`src/rtl/apb_slave_pkg.sv`:
```
// -----------------------------------------------------------------------------
// apb_slave_pkg
//   Shared types and helpers for the APB completer register file.
//   - apb_slv_state_t : completer FSM state encoding
//   - ADDR_LSB        : byte-address bit where the word index starts
//   - addr_err()      : flags misaligned or out-of-range byte addresses
// -----------------------------------------------------------------------------
package apb_slave_pkg;

    typedef enum logic [1:0] {
        ST_IDLE = 2'd0,
        ST_WAIT = 2'd1,
        ST_RESP = 2'd2
    } apb_slv_state_t;

    localparam int ADDR_LSB = 2;

    // The address is zero-extended to 64 bits by the caller so that one
    // function serves any PADDR width up to 64.
    function automatic logic addr_err(input logic [63:0] paddr,
                                      input int unsigned num_regs);
        logic [63:0] limit;
        limit = 64'(num_regs) << ADDR_LSB;
        return (paddr[ADDR_LSB-1:0] != '0) || (paddr >= limit);
    endfunction

endpackage

```
`src/rtl/apb_slave_regfile_if.sv`:
```
// -----------------------------------------------------------------------------
// apb_slave_regfile_if
//   APB bus bundle between a requester (master) and the register-file
//   completer (slave).
//   Requester drives : i_psel, i_penable, i_pwrite, i_paddr, i_pwdata
//   Completer drives : o_prdata, o_pready, o_pslverr
//
//   Handshake: a transfer starts with one setup cycle (i_psel=1,
//   i_penable=0) followed by access cycles (i_psel=1, i_penable=1). The
//   requester must hold address, direction and write data stable through
//   the access phase. The transfer completes on the rising edge where
//   i_psel & i_penable & o_pready are all high; o_prdata and o_pslverr are
//   meaningful only in that cycle. Dropping i_psel before completion aborts
//   the transfer.
// -----------------------------------------------------------------------------
interface apb_slave_regfile_if #(
    parameter int ADDR_WIDTH = 32,
    parameter int DATA_WIDTH = 32
);
    logic                  i_psel;
    logic                  i_penable;
    logic                  i_pwrite;
    logic [ADDR_WIDTH-1:0] i_paddr;
    logic [DATA_WIDTH-1:0] i_pwdata;
    logic [DATA_WIDTH-1:0] o_prdata;
    logic                  o_pready;
    logic                  o_pslverr;

    modport master (
        output i_psel, i_penable, i_pwrite, i_paddr, i_pwdata,
        input  o_prdata, o_pready, o_pslverr
    );

    modport slave (
        input  i_psel, i_penable, i_pwrite, i_paddr, i_pwdata,
        output o_prdata, o_pready, o_pslverr
    );
endinterface

```
`src/rtl/apb_slave_regs.sv`:
```
// -----------------------------------------------------------------------------
// apb_slave_regs
//   NUM_REGS x DATA_WIDTH register storage.
//   clk, rst      : clock, asynchronous active-high reset (clears to 0)
//   we/widx/wdata : synchronous write port
//   ridx/rdata    : asynchronous read port
// -----------------------------------------------------------------------------
module apb_slave_regs #(
    parameter int NUM_REGS   = 16,
    parameter int DATA_WIDTH = 32,
    parameter int IDX_W      = $clog2(NUM_REGS)
) (
    input  logic                  clk,
    input  logic                  rst,
    input  logic                  we,
    input  logic [IDX_W-1:0]      widx,
    input  logic [DATA_WIDTH-1:0] wdata,
    input  logic [IDX_W-1:0]      ridx,
    output logic [DATA_WIDTH-1:0] rdata
);

    logic [DATA_WIDTH-1:0] mem [NUM_REGS];

    always_ff @(posedge clk or posedge rst) begin
        if (rst) begin
            for (int i = 0; i < NUM_REGS; i++) begin
                mem[i] <= '0;
            end
        end else if (we) begin
            mem[widx] <= wdata;
        end
    end

    assign rdata = mem[ridx];

endmodule

```
`src/rtl/apb_slave_regfile.sv`:
```
// -----------------------------------------------------------------------------
// apb_slave_regfile
//   APB completer with a word-addressed register array and a fixed number
//   of wait states per transfer. Misaligned or out-of-range addresses
//   complete with o_pslverr and leave the registers untouched.
//   i_clk_apb   : APB clock, rising edge
//   i_rst_apb   : asynchronous active-high reset
//   apb         : APB bus (slave modport)
//   o_dbg_state : current FSM state, for observation only
// -----------------------------------------------------------------------------
module apb_slave_regfile
    import apb_slave_pkg::*;
#(
    parameter int DATA_WIDTH  = 32,
    parameter int ADDR_WIDTH  = 32,
    parameter int NUM_REGS    = 16,
    parameter int WAIT_CYCLES = 0
) (
    input  logic                 i_clk_apb,
    input  logic                 i_rst_apb,
    apb_slave_regfile_if.slave   apb,
    output apb_slv_state_t       o_dbg_state
);

    localparam int IDX_W = $clog2(NUM_REGS);
    localparam int CNT_W = (WAIT_CYCLES > 0) ? $clog2(WAIT_CYCLES + 1) : 1;

    apb_slv_state_t        state_q;
    logic [CNT_W-1:0]      cnt_q;
    logic [IDX_W-1:0]      idx_q;
    logic                  err_q;
    logic                  write_q;
    logic [DATA_WIDTH-1:0] wdata_q;
    logic [DATA_WIDTH-1:0] prdata_q;
    logic                  pready_q;
    logic                  pslverr_q;

    // Decode of the live bus address; only sampled on the setup cycle.
    logic [IDX_W-1:0]      idx_d;
    logic                  err_d;
    logic [DATA_WIDTH-1:0] rd_data;
    logic                  reg_we;

    assign idx_d = apb.i_paddr[ADDR_LSB +: IDX_W];
    assign err_d = addr_err(64'(apb.i_paddr), NUM_REGS);

    // The write commits on the completion edge, so an abort or reset before
    // completion never reaches the array.
    assign reg_we = (state_q == ST_RESP) && apb.i_psel && apb.i_penable &&
                    pready_q && write_q && !err_q;

    apb_slave_regs #(
        .NUM_REGS   (NUM_REGS),
        .DATA_WIDTH (DATA_WIDTH),
        .IDX_W      (IDX_W)
    ) u_regs (
        .clk   (i_clk_apb),
        .rst   (i_rst_apb),
        .we    (reg_we),
        .widx  (idx_q),
        .wdata (wdata_q),
        .ridx  (idx_d),
        .rdata (rd_data)
    );

    always_ff @(posedge i_clk_apb or posedge i_rst_apb) begin
        if (i_rst_apb) begin
            state_q   <= ST_IDLE;
            cnt_q     <= '0;
            idx_q     <= '0;
            err_q     <= 1'b0;
            write_q   <= 1'b0;
            wdata_q   <= '0;
            prdata_q  <= '0;
            pready_q  <= 1'b0;
            pslverr_q <= 1'b0;
        end else begin
            case (state_q)
                ST_IDLE: begin
                    // An access cycle without a preceding setup is ignored.
                    if (apb.i_psel && !apb.i_penable) begin
                        idx_q    <= idx_d;
                        err_q    <= err_d;
                        write_q  <= apb.i_pwrite;
                        wdata_q  <= apb.i_pwdata;
                        cnt_q    <= CNT_W'(WAIT_CYCLES);
                        prdata_q <= (!apb.i_pwrite && !err_d) ? rd_data : '0;
                        if (WAIT_CYCLES == 0) begin
                            pready_q  <= 1'b1;
                            pslverr_q <= err_d;
                            state_q   <= ST_RESP;
                        end else begin
                            state_q   <= ST_WAIT;
                        end
                    end
                end

                ST_WAIT: begin
                    if (!apb.i_psel) begin
                        prdata_q  <= '0;
                        pready_q  <= 1'b0;
                        pslverr_q <= 1'b0;
                        state_q   <= ST_IDLE;
                    end else if (apb.i_penable) begin
                        cnt_q <= cnt_q - CNT_W'(1);
                        // Raising pready here makes it visible in the Nth
                        // access cycle's successor, i.e. after N low cycles.
                        if (cnt_q == CNT_W'(1)) begin
                            pready_q  <= 1'b1;
                            pslverr_q <= err_q;
                            state_q   <= ST_RESP;
                        end
                    end
                end

                ST_RESP: begin
                    if (!apb.i_psel) begin
                        prdata_q  <= '0;
                        pready_q  <= 1'b0;
                        pslverr_q <= 1'b0;
                        state_q   <= ST_IDLE;
                    end else if (apb.i_penable && pready_q) begin
                        prdata_q  <= '0;
                        pready_q  <= 1'b0;
                        pslverr_q <= 1'b0;
                        state_q   <= ST_IDLE;
                    end
                end

                default: begin
                    prdata_q  <= '0;
                    pready_q  <= 1'b0;
                    pslverr_q <= 1'b0;
                    state_q   <= ST_IDLE;
                end
            endcase
        end
    end

    assign apb.o_prdata  = prdata_q;
    assign apb.o_pready  = pready_q;
    assign apb.o_pslverr = pslverr_q;
    assign o_dbg_state   = state_q;

endmodule

```
`src/flat_wrapper.sv`:
```
// flat-port wrapper written by rule: the top's interface ports become plain ports
module apb_slave_regfile_flat import apb_slave_pkg::*;
#(
    parameter int DATA_WIDTH  = 32,
    parameter int ADDR_WIDTH  = 32,
    parameter int NUM_REGS    = 16,
    parameter int WAIT_CYCLES = 0
)
  (i_clk_apb, i_rst_apb, o_dbg_state, apb_i_psel, apb_i_penable, apb_i_pwrite, apb_i_paddr, apb_i_pwdata, apb_o_prdata, apb_o_pready, apb_o_pslverr);
  apb_slave_regfile_if #(.ADDR_WIDTH(ADDR_WIDTH), .DATA_WIDTH(DATA_WIDTH)) apb_i ();
  input  logic i_clk_apb;
  input  logic i_rst_apb;
  output apb_slv_state_t o_dbg_state;
  input wire logic [$bits(apb_i.i_psel)-1:0] apb_i_psel;
  input wire logic [$bits(apb_i.i_penable)-1:0] apb_i_penable;
  input wire logic [$bits(apb_i.i_pwrite)-1:0] apb_i_pwrite;
  input wire logic [$bits(apb_i.i_paddr)-1:0] apb_i_paddr;
  input wire logic [$bits(apb_i.i_pwdata)-1:0] apb_i_pwdata;
  output wire logic [$bits(apb_i.o_prdata)-1:0] apb_o_prdata;
  output wire logic [$bits(apb_i.o_pready)-1:0] apb_o_pready;
  output wire logic [$bits(apb_i.o_pslverr)-1:0] apb_o_pslverr;
  assign apb_i.i_psel = apb_i_psel;
  assign apb_i.i_penable = apb_i_penable;
  assign apb_i.i_pwrite = apb_i_pwrite;
  assign apb_i.i_paddr = apb_i_paddr;
  assign apb_i.i_pwdata = apb_i_pwdata;
  assign apb_o_prdata = apb_i.o_prdata;
  assign apb_o_pready = apb_i.o_pready;
  assign apb_o_pslverr = apb_i.o_pslverr;
  apb_slave_regfile #(.DATA_WIDTH(DATA_WIDTH), .ADDR_WIDTH(ADDR_WIDTH), .NUM_REGS(NUM_REGS), .WAIT_CYCLES(WAIT_CYCLES)) u_core (.i_clk_apb(i_clk_apb), .i_rst_apb(i_rst_apb), .apb(apb_i), .o_dbg_state(o_dbg_state));
endmodule
```
`config.mk`:
```
export PLATFORM = ihp-sg13g2
export DESIGN_NAME = apb_slave_regfile_flat
export DESIGN_NICKNAME = d
export VERILOG_FILES = /design/src/rtl/apb_slave_pkg.sv /design/src/rtl/apb_slave_regfile_if.sv /design/src/rtl/apb_slave_regs.sv /design/src/rtl/apb_slave_regfile.sv /design/src/flat_wrapper.sv
export SDC_FILE = /design/constraint.sdc
export NUM_CORES = 1
export LEC_CHECK = 0
export ABC_AREA = 1
export BUFFER_PORTS_ARGS = -buffer_cell sg13g2_buf_2
export CAP_MARGIN = 20
export CELL_PAD_IN_SITES_DETAIL_PLACEMENT = 1
export CELL_PAD_IN_SITES_GLOBAL_PLACEMENT = 1
export CORE_UTILIZATION = 46
export DETAILED_ROUTE_END_ITERATION = 16
export PLACE_DENSITY = 0.88
export SYNTH_ARGS = -nofsm -noshare
export SYNTH_HDL_FRONTEND = slang
export SYNTH_SLANG_ARGS = --single-unit
```
`constraint.sdc`:
```
create_clock -name i_clk_apb -period 9.8 [get_ports i_clk_apb]
set_input_delay 0.49 -clock i_clk_apb [delete_from_list [all_inputs] [get_ports i_clk_apb]]
set_output_delay 0.49 -clock i_clk_apb [all_outputs]
set_load 0.005 [all_outputs]
```
==> results of run 1 <==
[registers in the layout, indices dropped and copies added (netlist names)]
| name | count |
|---|---|
| u_core.apb.o_prdata | 32 |
| u_core.apb.o_pready | 1 |
| u_core.apb.o_pslverr | 1 |
| u_core.err_q | 1 |
| u_core.idx_q | 4 |
| u_core.u_regs.mem | 512 |
| u_core.wdata_q | 32 |
| u_core.write_q | 1 |
[metal layers]
layer,GRT usage [%],vias to the layer above,routed length [um]
Metal1,-,11580,-
Metal2,28.10,12000,66200
Metal3,16.64,697,52000
Metal4,0.3737,8,4951
Metal5,0,-,91
[worst paths after layout]
path | slack (ns) | startpoint | to | cells after the start
worst max-delay path | 7.18 | i_rst_apb | u_core.u_regs.mem[378]$_DFFE_PP0P_ | 11
worst min-delay path | 0.29 | u_core.u_regs.mem[161]$_DFFE_PP0P_ | u_core.u_regs.mem[161]$_DFFE_PP0P_ | 2
worst max register to register | 7.21 | u_core.apb.o_pready$_DFFE_PP0P_ | u_core.u_regs.mem[375]$_DFFE_PP0P_ | 11
worst min register to register | 0.29 | u_core.u_regs.mem[161]$_DFFE_PP0P_ | u_core.u_regs.mem[161]$_DFFE_PP0P_ | 2
max in group i_clk_apb | 7.21 | u_core.apb.o_pready$_DFFE_PP0P_ | u_core.u_regs.mem[375]$_DFFE_PP0P_ | 11
min in group asynchronous | 0.41 | i_rst_apb | u_core.u_regs.mem[447]$_DFFE_PP0P_ | 2
[logic make-up after synthesis]
group	Yosys count	synth area share (%)
AND/OR/NAND/NOR	1662	26.10
flip-flops	584	52.60
AO/OA/AOI/OAI	551	9.191
buffers and inverters	318	12.09
other	1	0.01334
[power breakdown]
group	total, mW	switching (mW)	internal (mW)
clock network	2.19	0.746	1.44
logic	0.332	0.237	0.0951
registers	3.39	0.0370	3.36
[cell usage after synthesis]
cell type,count
inv_4,3
a21oi_1,3
inv_1,40
buf_1,85
nand3_1,497
buf_4,18
buf_16,96
nor2_2,2
tielo,1
nand2b_1,2
nor3_2,3
nor2_1,21
buf_2,47
nand2_2,324
buf_8,28
nor3_1,1
o21ai_1,548
nor2b_2,3
nand2_1,809
dfrbpq_1,584
inv_2,1
[worst max-delay path, stage by stage]
cell	delay (ns)
buf_2	0.06
inv_2	0.07
buf_1	0.21
buf_1	0.24
buf_1	0.24
buf_1	0.21
buf_1	0.25
buf_1	0.23
buf_1	0.26
buf_1	0.24
buf_1	0.26
[through the flow]
stage	instance area, um2	utilization (%)	std cells	power, mW
after detailed placement	52490	44.96	3425	3.739
after global routing	56890	48.72	3522	6.029
after floorplan	54390	-	3116	3.667
after CTS	56890	48.72	3522	5.901
final	56890	48.72	3522	5.913
after global placement	52490	44.96	3425	3.726
[cell type report]
type | instances | area share, %
Multi-Input combinational cell | 2213 | 33.74
Tie cell | 1 | 0.01276
Clock buffer | 97 | 7.734
Inverter | 44 | 0.4561
Sequential cell | 584 | 50.29
Timing Repair Buffer | 583 | 7.766
==> results.py, run 1 <==
metrics = {
    "clock_tree": {
        "cts.repair.resized": 0,
        "clk_pin_slew_ns": 0.02,
        "cts_buffer_depth": 3,
        "cts-root-buf": "buf_16",
        "cts_tree": "done",
        "cts_setup_buffers": 0,
        "cts_sinks": 584,
        "htreeDepth": 4,
        "cts_hold_buf": 0,
        "numCtsBuffers": 90,
        "clk_latency_ns": 0.34,
    },
    "cells_and_area": {
        "seq_area_mm2": 0.02861,
        "area_growth_pct": 4.597,
        "final_common_cell": "nand2_1",
        "final_cell_mix": "nand2_1 (809), dfrbpq_1 (584), o21ai_1 (548)",
        "n_antenna_cell": 0,
        "drive_gt1_share_pct": 15.25,
        "final_nets": 3586,
        "fillers": 7791,
        "multiInputGateArea_mm2": 0.01919,
    },
    "synth": {
        "postSynthAreaPerCell_um2": 17.45,
        "syn_nets": 3185,
        "synth_warnings": 1,
        "yosys.area.top_type_share_pct": 52.60,
        "synth.area.top_cells": "dfrbpq_1 (53%), nand2_1 (11%), o21ai_1 (9.1%)",
        "synth_area_mm2": 0.05439,
        "synthDistinctLibCells": 21,
        "syn-instance-count": 3116,
        "ys_seq_elements": 584,
        "yosysSeqAreaShare_pct": 52.60,
        "synth_top_area_cell": "dfrbpq_1",
    },
    "sta": {
        "setup_slack_ns": 7.179,
        "maxSlewViolCount": 0,
        "fmax_mhz": 381.6,
        "fin_setup_tns_ns": 0,
        "relSlewSlack_pct": 67.51,
        "rsz0062_at_grt": "false",
        "setup_viol": 0,
        "finalCritPeriodShare_pct": 26.74,
        "hold_viol_final": 0,
        "drv_fanout": 1,
        "min_period_ns": 2.621,
        "fin_skew_ns": 0.009407,
        "worst_pin_slew_ns": 0.8147,
        "timing.hold.ws_ns": 0.2872,
    },
    "grt": {
        "grt_pass1_wl_mm": 188.0,
        "grt_use_total_pct": 11.01,
        "grt_pass1_vias": 24960,
        "antenna_found_initial": 0,
        "overflow": 0,
        "grt_max_degree": 17,
    },
    "detailed_routing": {
        "drc_errors": 0,
        "detail_route.wl_per_cell_um": 34.99,
        "drt_iter0_drc": 1477,
        "route.vias.total": 24280,
        "viasPerCell": 6.893,
        "dr.pass1.iters": 5,
        "ant_nets": 0,
        "routed_wl_mm": 123.2,
    },
    "floorplan": {
        "io_pins": 105,
        "nWellTaps": 0,
        "placementRows": 90,
        "die_height_um": 378.9,
        "die_x_um": 378.9,
        "dieArea_mm2": 0.1435,
        "core_mm2": 0.1168,
        "initial_core_util_pct": 46.58,
    },
    "worst_setup_path": {
        "critPathKind": "in2async",
        "cp_data_arrival_time_ns": 2.77,
        "worstSetupEndpointType": "async pin",
        "worstPathMaxFanout": 8,
        "crit_required_ns": 9.95,
        "critPathLaunchType": "primary input",
    },
    "place": {
        "place_congestion": 0.5119,
        "port_buffers": 103,
        "place_ws_ns": 6.930,
        "dp_hpwl_mm": 86.50,
    },
    "job": {
        "drv_cap": 0,
    },
    "power": {
        "total_leakage_power_nw": 3695,
        "p_per_area_mw_per_mm2": 103.9,
        "ir_drop_mv": 3.102,
    },
    "status": {
        "violations": "fanout limit",
        "outcome": "complete, but fails checks",
    },
    "hold_path": {
        "hold_class": "reg2reg",
    },
}
Note: power is estimated with default switching activity, not from simulation.
==> run 2, diff against run 1 <==
--- a/config.mk
+++ b/config.mk
@@ -10,9 +10,9 @@
 export CAP_MARGIN = 20
 export CELL_PAD_IN_SITES_DETAIL_PLACEMENT = 1
 export CELL_PAD_IN_SITES_GLOBAL_PLACEMENT = 1
-export CORE_UTILIZATION = 46
+export CORE_UTILIZATION = 50
 export DETAILED_ROUTE_END_ITERATION = 16
-export PLACE_DENSITY = 0.88
+export PLACE_DENSITY = 0.9
 export SYNTH_ARGS = -nofsm -noshare
 export SYNTH_HDL_FRONTEND = slang
 export SYNTH_SLANG_ARGS = --single-unit
==> constraint.sdc (replaced) <==
create_clock -name i_clk_apb -period 2.7 [get_ports i_clk_apb]
set_input_delay 0.135 -clock i_clk_apb [delete_from_list [all_inputs] [get_ports i_clk_apb]]
set_output_delay 0.135 -clock i_clk_apb [all_outputs]
set_load 0.005 [all_outputs]
==> run 2 against run 1 <==
Against the previous run:
- sequential share of layout area is 0.87 points lower
- the run still ends with fanout limit unresolved
- combinational power grew to 4.1 times the previous value
- highest routed layer unchanged
- routed wire length is 25% higher
- non-clock buffer count is 82 higher
- largest cell class unchanged
- utilization is 5.4 points higher
- sequential power grew to 3.6 times the previous value
- clock skew is 0.016 ns higher
- cell count is 2.3% higher
==> results.py, run 2 (same netlist as run 1, synthesis figures left out) <==
metrics = {
    "status": {
        "outcome": "complete, but fails checks",
        "violations": "fanout limit",
    },
    "cells_and_area": {
        "final_common_cell": "nand2_1",
        "fillers": 6926,
        "fin_util_pct": 54.09,
        "area_growth_pct": 6.449,
        "largest_reg_flops": 512,
        "layoutNonFillerInstCount": 3604,
        "final_nets": 3668,
        "final_cell_mix": "nand2_1 (809), dfrbpq_1 (584), o21ai_1 (548)",
        "top_register": "u_core.u_regs.mem",
        "n_antenna_cell": 0,
        "drive_gt1_share_pct": 15.62,
    },
    "worst_setup_path": {
        "critPathKind": "reg2reg",
        "critPathLaunchType": "flip-flop",
        "cpMaxStageDelayCell": "nand3_1",
        "reg2reg_to": "u_core.u_regs.mem[5]$_DFFE_PP0P_",
        "timing.rr.start": "u_core.apb.o_pready$_DFFE_PP0P_",
        "r2r_cells": 9,
        "cp_slowest_stage_delay_ns": 0.65,
        "crit_required_ns": 2.90,
        "worstPathMaxFanout": 8,
        "r2r_slack_ns": 0.44,
        "worstSetupEndpointType": "flip-flop",
        "path_cells": "inv_4 > nor3_2 > nand3_1 > nor2b_2 > nand3_1 > buf_1 > buf_1 > nand2_1 > o21ai_1",
        "cp_data_arrival_time_ns": 2.46,
    },
    "clock_tree": {
        "cts_setup_buffers": 0,
        "cts-root-buf": "buf_16",
        "htreeDepth": 4,
        "cts_hold_buf": 35,
        "cts.repair.resized": 0,
        "cts_tree": "done",
        "clk_latency_ns": 0.35,
        "cts_sinks": 584,
        "numCtsBuffers": 90,
        "cts_buffer_depth": 3,
        "clk_pin_slew_ns": 0.03,
    },
    "sta": {
        "rsz0062_at_grt": "false",
        "min_period_ns": 2.263,
        "maxSlewViolCount": 0,
        "setup_slack_ns": 0.4365,
        "fmax_mhz": 441.8,
        "worst_pin_slew_ns": 0.7356,
        "relSlewSlack_pct": 70.66,
        "hold_viol_final": 0,
        "setup_viol": 0,
        "fin_setup_tns_ns": 0,
        "drv_fanout": 1,
        "finalCritPeriodShare_pct": 83.83,
        "fin_skew_ns": 0.02506,
    },
    "place": {
        "port_buffers": 103,
        "place_congestion": 0.4630,
        "place_ws_ns": 0.6627,
        "dp_hpwl_mm": 89.88,
        "dp.cells": 3472,
    },
    "floorplan": {
        "core_mm2": 0.1070,
        "io_pins": 105,
        "die_x_um": 364.8,
        "nWellTaps": 0,
        "placementRows": 86,
        "initial_core_util_pct": 50.81,
        "die_height_um": 364.8,
        "dieArea_mm2": 0.1331,
    },
    "grt": {
        "grt_max_degree": 17,
        "grt_pass1_vias": 26920,
        "overflow": 0,
        "grt_pass1_wl_mm": 227.0,
        "grt_use_total_pct": 14.82,
        "antenna_found_initial": 0,
    },
    "power": {
        "power_mw": 21.92,
        "total_leakage_power_nw": 3025,
        "ir_drop_mv": 9.056,
        "p_per_area_mw_per_mm2": 378.7,
    },
    "detailed_routing": {
        "drc_errors": 0,
        "ant_nets": 0,
        "routed_wl_mm": 154.2,
        "detail_route.wl_per_cell_um": 42.78,
        "route.vias.total": 27460,
        "dr.pass1.iters": 5,
        "drt_iter0_drc": 2472,
        "viasPerCell": 7.620,
    },
    "hold_path": {
        "hold_depth": 4,
        "hold_class": "in2reg",
        "min-delay-start": "apb_i_paddr[5]",
        "hold_end": "u_core.apb.o_prdata[23]$_DFFE_PP0P_",
    },
    "job": {
        "drv_cap": 0,
    },
}
## run 2: changes by cell type in the layout (fill, tap and decap cells not counted)
cell and delta:
buf_8 +1, inv_2 -1, dlygate4sd3_1 +35, inv_8 +1
buf_4 +4, buf_1 +21, buf_2 +21
## run 2: routing by layer
layer | global-route usage, % | vias up | wire [um] | share of wire [%]
Metal5 | 0 | - | 203 | 0.13
Metal4 | 3.022 | 25 | 17970 | 12
Metal3 | 19.72 | 1980 | 58680 | 38
Metal2 | 38.70 | 13700 | 77320 | 50
Metal1 | - | 11750 | - | -
## run 2: per-stage QoR
stage                     cell area [um2]  hold slack [ns]
final                               57900           0.1339
after global routing                57900          0.09143
after CTS                           57900          0.07217
after detailed placement            52920           0.2804
after global placement              52920           0.2757
after floorplan                     54400           0.1994
## run 2: worst max path at each step
| stage | start | end | slack (ns) | cells after the start |
|---|---|---|---|---|
| after global placement | u_core.apb.o_pready$_DFFE_PP0P_ | u_core.u_regs.mem[31]$_DFFE_PP0P_ | 0.68 | 8 |
| after detailed placement | u_core.apb.o_pready$_DFFE_PP0P_ | u_core.u_regs.mem[31]$_DFFE_PP0P_ | 0.66 | 8 |
| after floorplan | i_rst_apb | u_core.apb.o_prdata[0]$_DFFE_PP0P_ | 1.08 | 1 |
| final | u_core.apb.o_pready$_DFFE_PP0P_ | u_core.u_regs.mem[5]$_DFFE_PP0P_ | 0.44 | 9 |
| after CTS | u_core.apb.o_pready$_DFFE_PP0P_ | u_core.u_regs.mem[2]$_DFFE_PP0P_ | 0.51 | 8 |
| after global routing | u_core.apb.o_pready$_DFFE_PP0P_ | u_core.u_regs.mem[13]$_DFFE_PP0P_ | 0.28 | 8 |
## run 2: cell type report
cell class | instances | area, um2 | area share [%]
Tie cell | 1 | 7.258 | 0.01254
Clock buffer | 97 | 4400 | 7.600
Multi-Input combinational cell | 2213 | 19190 | 33.15
Inverter | 44 | 270.3 | 0.4670
Sequential cell | 584 | 28610 | 49.42
Timing Repair Buffer | 665 | 5414 | 9.352
## run 2: power breakdown
group	switching, mW	internal [mW]
registers	0.162	12.2
logic	0.974	0.381
clock network	3.00	5.22
total	4.14	17.8
## run 2: worst max-delay path, delay by kind of cell (launching register included)
kind	cells	cell delay [ns]
simple gates	5	1.23
compound gates	1	0.06
flops	1	0.23
buf+inv	3	0.60
==> run 3, diff against run 2 <==
--- a/config.mk
+++ b/config.mk
@@ -10,9 +10,9 @@
 export CAP_MARGIN = 20
 export CELL_PAD_IN_SITES_DETAIL_PLACEMENT = 1
 export CELL_PAD_IN_SITES_GLOBAL_PLACEMENT = 1
-export CORE_UTILIZATION = 50
+export CORE_UTILIZATION = 46
 export DETAILED_ROUTE_END_ITERATION = 16
-export PLACE_DENSITY = 0.9
+export PLACE_DENSITY = 0.88
 export SYNTH_ARGS = -nofsm -noshare
 export SYNTH_HDL_FRONTEND = slang
 export SYNTH_SLANG_ARGS = --single-unit
==> constraint.sdc (replaced) <==
create_clock -name i_clk_apb -period 1.9 [get_ports i_clk_apb]
set_input_delay 0.095 -clock i_clk_apb [delete_from_list [all_inputs] [get_ports i_clk_apb]]
set_output_delay 0.095 -clock i_clk_apb [all_outputs]
set_load 0.005 [all_outputs]
==> run 3 against run 2 <==
Against the previous run:
- the run still ends with fanout limit unresolved
- worst setup slack got worse by 0.37 ns
- utilization is 3.7 points lower
- first-iteration DRC count decreased by 15%
- clock power rose by 39%
- sequential cell count unchanged
- routed wire length decreased by 8.4%
- fmax rose by 24%
- combinational power rose by 44%
- largest power group unchanged
- highest routed layer unchanged
==> results.py, run 3 (same netlist as run 1, synthesis figures left out) <==
metrics = {
    "grt": {
        "grt_pass1_wl_mm": 209.9,
        "grt_pass1_vias": 26090,
        "antenna_found_initial": 1,
        "grt_use_total_pct": 12.56,
        "overflow": 0,
        "grt_max_degree": 17,
    },
    "detailed_routing": {
        "detail_route.wl_per_cell_um": 38.61,
        "wl_metal3_mm": 57.48,
        "wl_metal4_mm": 11.07,
        "routed_wl_mm": 141.2,
        "ant_nets": 0,
        "drt_iter0_drc": 2103,
        "top_layer": "Metal5",
        "metal2_length_mm": 72.64,
        "dr.pass1.iters": 4,
        "drc_errors": 0,
        "viasPerCell": 7.188,
        "route.vias.total": 26290,
    },
    "clock_tree": {
        "cts_buffer_depth": 3,
        "cts.repair.resized": 0,
        "htreeDepth": 4,
        "cts_tree": "done",
        "cts_sinks": 584,
        "clk_pin_slew_ns": 0.03,
        "cts-root-buf": "buf_16",
        "clk_latency_ns": 0.35,
        "numCtsBuffers": 90,
    },
    "power": {
        "p_per_area_mw_per_mm2": 525.8,
        "total_leakage_power_nw": 3585,
        "internal_power_mw": 25.32,
        "ir_drop_mv": 45.78,
        "p_seq_share_pct": 56.7,
        "p_switching_mw": 5.580,
        "comb_power_share_pct": 6.3,
        "clock_power_share_pct": 37.0,
        "power_mw": 30.90,
        "switching_share_pct": 18.06,
    },
    "floorplan": {
        "core_mm2": 0.1168,
        "die_x_um": 378.9,
        "dieArea_mm2": 0.1435,
        "nWellTaps": 0,
        "initial_core_util_pct": 46.58,
        "die_height_um": 378.9,
        "io_pins": 105,
        "placementRows": 90,
    },
    "worst_setup_path": {
        "cp_data_arrival_time_ns": 2.00,
        "worstSetupEndpointType": "flip-flop",
        "critPathKind": "reg2reg",
        "crit_required_ns": 2.07,
        "worstPathMaxFanout": 8,
        "critPathLaunchType": "flip-flop",
        "path_cells": "inv_4 > nor3_2 > nand3_1 > nor2b_2 > buf_1 > nand3_1 > buf_4 > buf_2 > buf_1 > o21ai_1",
        "cpMaxStageDelayCell": "dfrbpq_1",
        "cp_slowest_stage_delay_ns": 0.24,
    },
    "sta": {
        "worst_pin_slew_ns": 0.4290,
        "fmax_mhz": 546.7,
        "timing.hold.ws_ns": 0.1302,
        "rsz0062_at_grt": "false",
        "finalCritPeriodShare_pct": 96.27,
        "drv_fanout": 1,
        "min_period_ns": 1.829,
        "relSlewSlack_pct": 82.89,
        "fin_skew_ns": 0.03033,
        "fin_setup_tns_ns": 0,
        "maxSlewViolCount": 0,
        "hold_viol_final": 0,
        "setup_viol": 0,
    },
    "status": {
        "violations": "fanout limit",
        "outcome": "complete, but fails checks",
    },
    "cells_and_area": {
        "top_register": "u_core.u_regs.mem",
        "fin_util_pct": 50.34,
        "final_cell_mix": "nand2_1 (809), dfrbpq_1 (584), o21ai_1 (548)",
        "largest_reg_flops": 512,
        "final_nets": 3722,
        "final_common_cell": "nand2_1",
        "n_antenna_cell": 0,
        "drive_gt1_share_pct": 17.39,
        "area_growth_pct": 8.063,
    },
    "job": {
        "drv_cap": 0,
    },
    "place": {
        "dp_hpwl_mm": 92.05,
        "port_buffers": 103,
        "place_congestion": 0.5196,
    },
    "hold_path": {
        "hold_class": "in2reg",
    },
}
## run 3: cell count changes in the layout (fill, tap and decap cells not counted)
cell           before  now
buf_16             97   98
buf_1             501  481
buf_8               1   17
buf_2             124  166
buf_4               4   18
dlygate4sd3_1      35   36
## run 3: worst max-delay path: cells and delay by family (launching register included)
family | cells | cell delay, ns
buffers and inverters | 5 | 0.63
and+or+nand+nor | 4 | 0.61
DFF | 1 | 0.24
AOI/OAI and AO/OA | 1 | 0.20
## run 3: final timing paths
kind	startpoint	slack (ns)	cells past startpoint	end
setup / recovery	u_core.apb.o_pready$_DFFE_PP0P_	0.07	10	u_core.u_regs.mem[141]$_DFFE_PP0P_
hold / removal	apb_i_paddr[1]	0.13	5	u_core.apb.o_pslverr$_DFFE_PP0P_
setup reg to reg	u_core.apb.o_pready$_DFFE_PP0P_	0.07	10	u_core.u_regs.mem[141]$_DFFE_PP0P_
hold reg to reg	u_core.u_regs.mem[251]$_DFFE_PP0P_	0.29	2	u_core.u_regs.mem[251]$_DFFE_PP0P_
max in group asynchronous	i_rst_apb	0.39	8	u_core.apb.o_prdata[0]$_DFFE_PP0P_
min in group asynchronous	i_rst_apb	0.47	4	u_core.u_regs.mem[499]$_DFFE_PP0P_
## run 3: per-layer routing
| metal | vias up | global-route usage, % |
|---|---|---|
| Metal1 | 11880 | - |
| Metal4 | 12 | 1.150 |
| Metal2 | 13000 | 32.29 |
| Metal3 | 1408 | 18.21 |
| Metal5 | - | 0 |
## run 3: stage by stage
step           instances  area, um2  setup WS, ns
4_1_cts             3651      58680       0.03727
6_report            3658      58770       0.07085
2_1_floorplan       3116      54400        0.3206
3_5_place_dp        3519      53710       0.09388
3_3_place_gp        3517      53700        0.1434
5_1_grt             3658      58770      0.002161
## run 3: power groups by stage
stage / clock network (mW) / registers [mW] / logic (mW)
after global routing: 11.8 / 17.5 / 2.10
final: 11.4 / 17.5 / 1.94
after global placement: 0 / 17.6 / 1.71
after detailed placement: 0 / 17.6 / 1.77
after floorplan: 0 / 17.6 / 1.11
after CTS: 11.2 / 17.5 / 1.88
## run 3: timing repair
action                     4_1_cts  5_1_grt
setup endpoints to repair        0       23
setup buffers                    0        6
hold buffers                    35        1
hold endpoints to repair        34        1
## run 3: area by class of cell
cell class                      instances  area [um2]
Tie cell                                1       7.258
Multi-Input combinational cell       2213       19190
Sequential cell                       584       28610
Timing Repair Buffer                  719        6292
Inverter                               44       270.3
Fill cell                            7736       57980
Clock buffer                           97        4400
